$ cat config.mk
export PLATFORM = ihp-sg13g2
export DESIGN_NAME = fl_checkpoint_stack
export DESIGN_NICKNAME = d
export VERILOG_FILES = /design/src/rtl/sys_defs.sv /design/src/rtl/bstack_alloc_sel.sv /design/src/rtl/fl_checkpoint_stack.sv
export SDC_FILE = /design/constraint.sdc
export NUM_CORES = 1
export LEC_CHECK = 0
export BUFFER_PORTS_ARGS = -buffer_cell sg13g2_buf_2
export CAP_MARGIN = 40
export CORE_MARGIN = 18
export CORE_UTILIZATION = 41
export DETAILED_ROUTE_END_ITERATION = 7
export PLACE_DENSITY = 0.9
export SLEW_MARGIN = 10
export SYNTH_ARGS = -nofsm -noshare
export SYNTH_HDL_FRONTEND = slang
export SYNTH_SLANG_ARGS = --single-unit
$ cat constraint.sdc
create_clock -name clock -period 3.8 [get_ports clock]
set_input_delay 0.57 -clock clock [delete_from_list [all_inputs] [get_ports clock]]
set_output_delay 0.57 -clock clock [all_outputs]
set_load 0.02 [all_outputs]
$ cat src/rtl/sys_defs.sv
// Shared definitions for the rename/freelist slice: sizes, branch tag/mask types
// and the freelist state image exchanged with the checkpoint stack.
`ifndef SYS_DEFS_SV
`define SYS_DEFS_SV

`define FREELIST_FIFO_SIZE 32
`define BSTACK_DEPTH 4

package sys_defs;

    localparam int FL_FIFO_SIZE = `FREELIST_FIFO_SIZE;
    localparam int FL_PTR_W     = $clog2(FL_FIFO_SIZE) + 1;
    localparam int PREG_IDX_W   = 6;
    localparam int BSTACK_DEPTH = `BSTACK_DEPTH;
    localparam int BRANCH_TAG_W = $clog2(BSTACK_DEPTH);

    typedef logic [BRANCH_TAG_W-1:0] BRANCH_TAG;
    typedef logic [BSTACK_DEPTH-1:0] BRANCH_MASK;

    typedef struct packed {
        logic [FL_FIFO_SIZE-1:0][PREG_IDX_W-1:0] free_list;
        logic [FL_PTR_W-1:0]                     read_ptr;
        logic [FL_PTR_W-1:0]                     write_ptr;
    } FREELIST_STATE_PACKET;

endpackage

`endif

$ cat src/rtl/bstack_alloc_sel.sv
// Lowest-zero priority encoder: picks the lowest free checkpoint slot and
// flags whether any slot is free at all.
module bstack_alloc_sel #(
    parameter int N = 4,
    localparam int W = (N > 1) ? $clog2(N) : 1
) (
    input  logic [N-1:0] busy,
    output logic [W-1:0] idx,
    output logic         any_free
);

    // NOTE: both outputs get a default first so no path leaves them unassigned (no latch).
    always_comb begin
        idx      = '0;
        any_free = 1'b0;
        // Scan downward so the lowest free index is the last one written.
        for (int i = N - 1; i >= 0; i--) begin
            if (!busy[i]) begin
                idx      = W'(i);
                any_free = 1'b1;
            end
        end
    end

endmodule

$ cat src/rtl/fl_checkpoint_stack.sv
// Branch checkpoint stack for the freelist: snapshots the read pointer per branch,
// tracks branch age via dependency masks, and builds the squash restore image.
module fl_checkpoint_stack
    import sys_defs::*;
#(
    parameter int DEPTH     = BSTACK_DEPTH,
    parameter int FIFO_SIZE = FL_FIFO_SIZE
) (
    input  logic                       clock,
    input  logic                       reset,
    input  logic                       br_dispatch,
    input  logic [1:0]                 br_pregs_before,
    input  FREELIST_STATE_PACKET       fl_state_in,
    input  logic                       resolve_valid,
    input  logic [$clog2(DEPTH)-1:0]   resolve_tag,
    input  logic                       resolve_mispredict,
    output logic [$clog2(DEPTH)-1:0]   alloc_tag,
    output logic [DEPTH-1:0]           alloc_mask,
    output logic                       stall,
    output logic                       squash,
    output FREELIST_STATE_PACKET       branch_stack_state,
    output logic [DEPTH-1:0]           kill_mask
);

    localparam int TAG_W = $clog2(DEPTH);
    localparam int PTR_W = $clog2(FIFO_SIZE) + 1;

    logic [DEPTH-1:0] valid, valid_next;
    logic [PTR_W-1:0] rptr [DEPTH];
    logic [PTR_W-1:0] rptr_next [DEPTH];
    logic [DEPTH-1:0] dep [DEPTH];
    logic [DEPTH-1:0] dep_next [DEPTH];

    logic [TAG_W-1:0] free_tag;
    logic             any_free;
    logic             hit, mis_hit, cor_hit, do_alloc;
    logic [DEPTH-1:0] cor_clear, live_after_resolve;
    logic [PTR_W:0]   ptr_sum, ptr_wrap;

    bstack_alloc_sel #(.N(DEPTH)) u_alloc_sel (
        .busy     (valid),
        .idx      (free_tag),
        .any_free (any_free)
    );

    assign hit        = resolve_valid & valid[resolve_tag];
    assign mis_hit    = hit & resolve_mispredict;
    assign cor_hit    = hit & ~resolve_mispredict;
    assign stall      = ~any_free;
    assign alloc_tag  = free_tag;
    assign alloc_mask = valid;
    assign squash     = mis_hit;
    // A mispredict squashes the younger dispatching branch along with everything else.
    assign do_alloc   = br_dispatch & any_free & ~mis_hit;

    always_comb begin
        cor_clear = '0;
        if (cor_hit) cor_clear[resolve_tag] = 1'b1;
        live_after_resolve = valid & ~cor_clear;
    end

    always_comb begin
        kill_mask = '0;
        if (mis_hit) begin
            kill_mask[resolve_tag] = 1'b1;
            for (int j = 0; j < DEPTH; j++) begin
                if (valid[j] && dep[j][resolve_tag]) kill_mask[j] = 1'b1;
            end
        end
    end

    // Only the read side rewinds; retirements feeding the write side are older than the branch.
    always_comb begin
        branch_stack_state = '0;
        if (mis_hit) begin
            branch_stack_state.read_ptr  = FL_PTR_W'(rptr[resolve_tag]);
            branch_stack_state.write_ptr = fl_state_in.write_ptr;
            branch_stack_state.free_list = fl_state_in.free_list;
        end
    end

    always_comb begin
        ptr_sum  = (PTR_W + 1)'(fl_state_in.read_ptr) + (PTR_W + 1)'(br_pregs_before);
        ptr_wrap = (ptr_sum >= (PTR_W + 1)'(FIFO_SIZE)) ? ptr_sum - (PTR_W + 1)'(FIFO_SIZE)
                                                       : ptr_sum;
    end

    always_comb begin
        valid_next = live_after_resolve & ~kill_mask;
        for (int j = 0; j < DEPTH; j++) begin
            dep_next[j]  = dep[j] & ~cor_clear;
            rptr_next[j] = rptr[j];
        end
        if (do_alloc) begin
            valid_next[free_tag] = 1'b1;
            dep_next[free_tag]   = live_after_resolve;
            rptr_next[free_tag]  = ptr_wrap[PTR_W-1:0];
        end
    end

    // NOTE: the checkpoint arrays are tiny flops, so they are cleared on reset rather than left undefined.
    // NOTE: sequential state uses non-blocking assignments so every flop samples pre-edge values.
    always_ff @(posedge clock) begin
        if (reset) begin
            valid <= '0;
            for (int j = 0; j < DEPTH; j++) begin
                dep[j]  <= '0;
                rptr[j] <= '0;
            end
        end else begin
            valid <= valid_next;
            for (int j = 0; j < DEPTH; j++) begin
                dep[j]  <= dep_next[j];
                rptr[j] <= rptr_next[j];
            end
        end
    end

endmodule

==> results of run 1 <==
==> through the flow <==
step	util	hold WS (ps)	cell area, µm²	worst slack (ps)	std cells
after floorplan	-	266	6580	1790	518
after global placement	0.695	283	10400	1110	959
after detailed placement	0.695	284	10400	1030	959
after CTS	0.704	296	10500	1030	968
after global routing	0.704	311	10500	890	968
final	0.704	295	10500	1020	968
==> routing by layer <==
layer | up-vias | track usage
Metal5 | - | 0.000960
Metal4 | 4 | 0.0164
Metal3 | 231 | 0.245
Metal2 | 2416 | 0.377
Metal1 | 2498 | -
==> how the worst max path moves through the flow <==
| stage | startpoint | end | cells past startpoint |
|---|---|---|---|
| 6_report | resolve_tag[1] | branch_stack_state[154] | 11 |
| 2_1_floorplan | resolve_tag[0] | branch_stack_state[100] | 9 |
| 3_3_place_gp | resolve_tag[1] | branch_stack_state[154] | 11 |
| 4_1_cts | resolve_tag[1] | branch_stack_state[154] | 11 |
| 3_5_place_dp | resolve_tag[1] | branch_stack_state[154] | 11 |
| 5_1_grt | resolve_tag[1] | branch_stack_state[154] | 11 |
==> cells in the final DEF (no fill, tap or decap) <==
master    instances
a21oi_1          25
mux4_1            7
a22oi_1           4
or4_1             2
tiehi            40
and2_1          216
nor2b_1           8
dfrbpq_1         40
and4_1            1
xor2_1            2
nand3_1           6
o21ai_1          10
inv_1            12
nor3_1           10
mux2_1            4
nor3_2            4
and3_1            3
nor2_1           31
nor4_2            2
inv_8             1
or2_1             1
buf_2           428
nor4_1            1
a21o_1            3
buf_4             9
nand2b_1          8
buf_1            53
nand2_1          29
nand4_1           2
xnor2_1           4
a221oi_1          2
==> registers in the layout, summed over array words and instances (netlist names) <==
| signal | cells |
|---|---|
| alloc_mask | 4 |
| rptr | 24 |
| dep | 12 |
==> cells by family (layout without fill, tap and decap cells) <==
kind of cell,after synthesis,count (layout),synth area share
compound gates,44,44,0.0679
xor+xnor,6,6,0.0138
buf+inv,53,503,0.0890
flops,40,40,0.311
mux,11,11,0.0539
other cells,1,40,0.00115
simple gates,324,324,0.463
==> report_power, final <==
| part | total (W) | internal (W) | switching (W) |
|---|---|---|---|
| logic | 0.000225 | 0.000112 | 0.000112 |
| registers | 0.000594 | 0.000588 | 0.00000676 |
| clock network | 0.000180 | 0.0000867 | 0.0000934 |
==> layout make-up <==
class                   instances  area, µm²  share of cell area
clock buffers                   9        131              0.0124
inverters                      13       83.5             0.00795
multi-input cells             385       3770               0.359
flip-flops and latches         40       1960               0.187
tie cells                      40        290              0.0276
repair buffers                481       4270               0.406
==> worst reg2reg max path, stage by stage, from the launching register on <==
cell	delay, ps
dfrbpq_1	280
mux4_1	210
nand3_1	310
inv_8	70
buf_1	180
buf_1	210
buf_1	190
or4_1	210
buf_1	180
mux2_1	190
and2_1	70
==> metrics.txt, run 1 <==
status=finished clean; endpoints failing setup=0; core area=14900 µm²; full die area=25600 µm²; beginning of the worst hold path=dep[3][1]; Metal3 Wirelength=14100 µm; clk_skew=2.74 ps; TritonCTS clock tree=done; worst-skew pair later-pin latency=230 ps; FF-to-FF setup slack=1590 ps; Yosys reg bits=40; DRC violations left=0; CTS Buf Count=9; CTS resizes=0; Worst Hold Depth=2; reg2reg end=dep[2][3]; Fin. Hold Viols=0; DRT iter0 DRCs=303; overall routing resource usage=0.155; Worst Path Arrival=2210 ps; Via-to-Cell Ratio=5.32; die width=160 µm; Layout Nets=1183; Metal2 wire length=14900 µm; top-count cell post-synth=and2_1; main flop type after synthesis=dfrbpq_1; pin count of the biggest net entering global routing=9; fin crit period=2780 ps; RD Place Congestion=0.760; VDD IR max=2.28 mV; fmax=360 MHz; # Taps=0; Routed WL=31200 µm; via count=5149; sequential area share after synthesis=0.311; hpwl dp=28200 µm; Pwr Density=95.1 nW/µm²; FILL cells=792; Worst R2R Path Depth=10; Worst path max stage delay=310 ps; Mean Syn Cell Area=13.2 µm²; Pwr Total=0.000999 W; crit path launch type=primary input; die height=160 µm; most frequent CP cell=buf_1; antenna cell count=0; # IOs=429; max-fanout violation count=0; Row Count=32; top cells by count, synth=and2_1, dfrbpq_1, nor2_1, nand2_1, a21oi_1; CTS Sinks=40; Port Buffers=428; static leakage power=347 nW; Layout area overhead=66.7%; vias in the first global route=4701; Crit Path Class=in -> out; Crit. End Element=output port; final worst path period share=0.731; Critical Path Slowest Stage Cell=nand3_1; critical register-to-register path startpoint=alloc_mask[0]; Metal4 WL post-DR=2100 µm; first-pass GRT wire length=42000 µm; Final Max Slew Viols=0; YS warnings=1; crit-path cells=buf_2, mux4_1, nand3_1, inv_8, buf_1, buf_1, buf_1, buf_1, buf_1, and2_1, buf_2; Max-Cap Viols=0; Fin Setup TNS=0 ps; worst slew pin tran=421 ps; relative slew slack=0.832; Crit Path Max Fanout=8; CTS Buffer Depth=2; family with the most delay on the worst path=buffers and inverters; CP required=3230 ps; area share of the largest cell type after synthesis=0.311; # hold bufs at CTS=0; CTS H-tree lvls=3; DR pass1 iterations=4; initial antenna violation count=0; Syn Inst Count=479; Hold Path Class=reg -> reg; Wirelength per Cell=32.3 µm; worst hold endpoint=dep[3][1]; grt total ovfl=0; CP bufs+invs=8; Top Layer Used=Metal5; count of cell types in the netlist=32; top cells by area, synth=and2_1, dfrbpq_1, mux4_1; postcts setup bufs=0; synthesized cell area=6300 µm²; clock-pin slew on the worst setup and hold paths=40 ps; Routed Antenna Nets=0; unrepaired setup endpoints after global routing=no; root buffer cell=buf_4; Starting Density=0.422; share of cells above drive strength 1=0.459; Yosys top cell by area=and2_1
Note: power is estimated with default switching activity, not from simulation.
==> inputs of run 2 (changes only) <==
Settings changed: ABC_AREA set to 1, CORE_UTILIZATION 41 to 34, PLACE_DENSITY 0.9 to 0.79.
Clock period 3.8 ns to 2.3 ns, I/O delays scaled along.
==> metrics.txt, run 2 <==
first-pass GRT wire length=38200 µm; Final Max Slew Viols=0; Routed WL=27600 µm; top cells by area, synth=dfrbpq_1, nor2b_1, nand2_1; area share of the largest cell type after synthesis=0.309; Yosys reg bits=40; Yosys top cell by area=dfrbpq_1; CTS Buf Count=9; Starting Density=0.352; sequential power share=0.586; antenna cell count=0; share of cells above drive strength 1=0.440; # Taps=0; Mean Syn Cell Area=11.9 µm²; die height=172 µm; CTS Buffer Depth=2; pin count of the biggest net entering global routing=9; fmax=490 MHz; clock-pin slew on the worst setup and hold paths=40 ps; vias in the first global route=4972; # IOs=429; die width=172 µm; unrepaired setup endpoints after global routing=no; Crit Path Class=reg -> out; relative slew slack=0.833; RD Place Congestion=0.703; DR pass1 iterations=5; Wirelength per Cell=26.9 µm; max reg flops=24; Max-Cap Viols=0; Pint=0.00136 W; crit path launch type=flip-flop; most frequent cells in the layout=buf_2, nor2b_1, nand2_1; worst-skew pair later-pin latency=230 ps; CTS resizes=0; Syn Inst Count=534; Metal3 Wirelength=13300 µm; initial antenna violation count=0; Pwr Density=162 nW/µm²; Fin. Hold Viols=0; final worst path period share=0.888; Routed Antenna Nets=0; overall routing resource usage=0.119; Port Buffers=428; VDD IR max=3.57 mV; TritonCTS clock tree=done; Worst Path Arrival=1700 ps; main flop type after synthesis=dfrbpq_1; count of cell types in the netlist=28; Hold Path Class=reg -> reg; static leakage power=526 nW; Fin Setup TNS=0 ps; CP required=1960 ps; placed cell count=1017; fin crit period=2040 ps; endpoints failing setup=0; core area=18000 µm²; DRT iter0 DRCs=224; hpwl dp=24800 µm; Clock power frac=0.174; Crit Path Max Fanout=8; YS warnings=1; CTS H-tree lvls=3; via count=4915; grt total ovfl=0; status=finished clean; # hold bufs at CTS=0; full die area=29700 µm²; commonest non-fill, non-tap cell in the layout=buf_2; worst slew pin tran=418 ps; Crit. End Element=output port; synthesized cell area=6330 µm²; Via-to-Cell Ratio=4.79; Largest Register=rptr; Comb pwr share=0.239; Metal2 wire length=13800 µm; top-count cell post-synth=nor2b_1; clk_skew=6.10 ps; CTS Sinks=40; switching pwr=0.000350 W; Final Instance Count excl. Fillers=1026; max-fanout violation count=0; sequential area share after synthesis=0.309; switching fraction of total power=0.205; Layout area overhead=66.8%; top cells by count, synth=nor2b_1, nand2_1, nor2_1, dfrbpq_1, inv_1; Layout Nets=1241; root buffer cell=buf_4; DRC violations left=0; postcts setup bufs=0; Row Count=35; Metal4 WL post-DR=494 µm
## run 2: cell count changes after synthesis, sizes merged, moves of 4 or more
| cell | change |
|---|---|
| a21oi | +4 |
| a22oi | +8 |
| and2 | -216 |
| inv | +24 |
| mux2 | -4 |
| mux4 | -7 |
| nand2 | +36 |
| nand3 | +12 |
| nor2 | +14 |
| nor2b | +205 |
| o21ai | -4 |
## run 2: layer usage
metal | track usage | part of all wire | vias to the layer above
Metal1 | - | - | 2623
Metal2 | 0.280 | 0.50 | 2195
Metal3 | 0.203 | 0.48 | 95
Metal4 | 0 | 0.018 | 2
Metal5 | 0 | 0.00047 | -
## run 2: power by group through the flow
stage	logic (W)	registers (W)	clock network (W)
global placement	0.000399	0.00101	0
detailed placement	0.000405	0.00101	0
global route	0.000440	0.00100	0.000329
CTS	0.000406	0.00100	0.000301
finish	0.000409	0.00100	0.000297
floorplan	0.000220	0.00101	0
## run 2: worst max-delay path: stages (launching register included)
cell and delay [ps]:
dfrbpq_1 270, inv_1 110, nor3_1 100, nor2_1 50
nand2_1 40, nand3_1 180, buf_1 180, buf_1 170
buf_1 170, nor2b_1 80, buf_2 120
## run 2: cell type report
class / instances / area (µm²)
sequential: 40 / 1960
inverter: 37 / 212
tie: 40 / 290
timing repair buffer: 483 / 4280
multi-input combinational: 417 / 3690
fill: 1090 / 7410
clock buffer: 9 / 131
## run 2: through the flow
stage / worst slack (ps) / cell area, µm² / utilization / power [W] / hold WS, ps
after CTS: 289 / 10600 / 0.588 / 0.00171 / 298
after global placement: 442 / 10400 / 0.580 / 0.00141 / 281
after global routing: 97.9 / 10600 / 0.588 / 0.00177 / 293
final: 258 / 10600 / 0.588 / 0.00171 / 298
after detailed placement: 415 / 10400 / 0.580 / 0.00142 / 285
after floorplan: 725 / 6620 / - / 0.00123 / 270
## run 2: kinds of logic (layout without fill, tap and decap cells)
group | count (synthesis) | after routing | synth area share
xor gates and xnor gates | 4 | 4 | 0.00917
other | 1 | 40 | 0.00115
and+or+nand+nor | 364 | 364 | 0.496
DFF | 40 | 40 | 0.309
buffers and inverters | 76 | 529 | 0.107
AOI/OAI and AO/OA | 49 | 49 | 0.0764
## run 2: final timing paths
path                            slack (ps)  depth (start not counted)     startpoint                endpoint
worst max-delay path                   260                         10  alloc_mask[0]  branch_stack_state[99]
worst min-delay path                   300                          2      dep[3][2]               dep[3][2]
worst max register to register         590                         10  alloc_mask[0]               dep[3][1]
worst min register to register         300                          2      dep[3][2]               dep[3][2]
==> inputs of run 3 (changes only) <==
Settings changed: PLACE_DENSITY 0.79 to 0.78, SETUP_SLACK_MARGIN set to 0.3.
==> metrics.txt, run 3 (synthesis results as in run 2) <==
status=finished clean; CTS Sinks=40; core area=18000 µm²; CP startpoint=resolve_tag[0]; overall routing resource usage=0.122; area of the multi-input gates=3690 µm²; critical register-to-register path startpoint=alloc_mask[3]; # Taps=0; DRC violations left=0; crit path launch type=primary input; clock-pin slew on the worst setup and hold paths=40 ps; antenna cell count=0; die height=172 µm; clk_skew=2.90 ps; TritonCTS clock tree=done; VDD IR max=3.84 mV; full die area=29700 µm²; Via-to-Cell Ratio=4.86; CTS Buf Count=9; endpoints failing setup=0; vias in the first global route=5048; final worst path period share=0.812; first-pass GRT wire length=39100 µm; # hold bufs at CTS=0; Crit. End Element=output port; min setup slack post-route=432 ps; DRT iter0 DRCs=255; # IOs=429; Row Count=35; Max-Cap Viols=0; DR pass1 iterations=4; worst-skew pair later-pin latency=220 ps; Port Buffers=428; CP required=1960 ps; Crit Path Max Fanout=8; WHS=292 ps; Routed WL=27900 µm; fmax=535 MHz; Routed Antenna Nets=0; Fin Setup TNS=0 ps; share of cells above drive strength 1=0.447; crit path to=branch_stack_state[7]; fin crit period=1870 ps; reg2reg end=dep[3][1]; worst slack at placement=434 ps; max reg flops=24; placed cell count=1011; register area=1970 µm²; CTS H-tree lvls=3; Pwr Density=161 nW/µm²; CTS Buffer Depth=2; hpwl dp=24900 µm; Largest Register=rptr; RD Place Congestion=0.747; Final Instance Count excl. Fillers=1028; relative slew slack=0.817; max-fanout violation count=0; most frequent cells in the layout=buf_2, nor2b_1, nand2_1; Starting Density=0.352; Wirelength per Cell=27.1 µm; grt total ovfl=0; commonest non-fill, non-tap cell in the layout=buf_2; unrepaired setup endpoints after global routing=no; Fin. Hold Viols=0; Layout area overhead=67.3%; root buffer cell=buf_4; worst slew pin tran=459 ps; FILL cells=1063; Final Max Slew Viols=0; via count=4995; pin count of the biggest net entering global routing=9; initial antenna violation count=0; Crit Path Class=in -> out; Layout Nets=1243; static leakage power=529 nW; final design utilization=0.590; Worst R2R Path Depth=9; die width=172 µm; Worst Path Arrival=1520 ps; FF-to-FF setup slack=830 ps; Hold Path Class=in -> reg
run 3: how the worst min path moves through the flow:
stage / slack [ps] / start / to / cells after the start
global placement: 280 / dep[2][1] / dep[2][1] / 2
CTS: 280 / reset / rptr[1][2] / 2
detailed placement: 290 / dep[3][1] / dep[3][1] / 2
finish: 290 / reset / rptr[1][2] / 2
global route: 280 / reset / rptr[1][4] / 2
floorplan: 270 / dep[3][2] / dep[3][2] / 2
run 3: per-layer routing:
| metal | global-route usage | wire length, µm | up-vias |
|---|---|---|---|
| Metal1 | - | - | 2625 |
| Metal2 | 0.286 | 13600 | 2234 |
| Metal5 | 0 | 0 | - |
| Metal3 | 0.207 | 13400 | 136 |
| Metal4 | 0.00183 | 884 | 0 |
run 3: critical path: stages:
cell and delay [ps]:
buf_2 100, nand2_1 80, nor2_1 70, nor2_1 40
nand2_1 40, nand3_1 160, buf_1 130, buf_2 110
buf_2 110, buf_1 120, a21oi_1 90, buf_2 120
run 3: what timing repair did:
item / in CTS / in global routing
gates resized for setup: 0 / 5
setup buffers: 0 / 8
endpoints found under the setup margin: 0 / 159
run 3: power breakdown:
part / internal [W] / switching (W) / total [W]
combinational: 0.000230 / 0.000181 / 0.000412
sequential: 0.000986 / 0.0000142 / 0.00100
clock: 0.000143 / 0.000151 / 0.000294
total: 0.00136 / 0.000346 / 0.00171
run 3: layout make-up:
type / count / area share
clock buffers: 9 / 0.0123
repair buffers: 485 / 0.407
tie cells: 40 / 0.0274
inverters: 37 / 0.0200
flip-flops and latches: 40 / 0.186
multi-input cells: 417 / 0.348
run 3: metrics by stage:
| step | total power, W | area, µm² |
|---|---|---|
| floorplan | 0.00123 | 6620 |
| global placement | 0.00141 | 10400 |
| detailed placement | 0.00141 | 10400 |
| CTS | 0.00171 | 10500 |
| global route | 0.00177 | 10600 |
| finish | 0.00171 | 10600 |
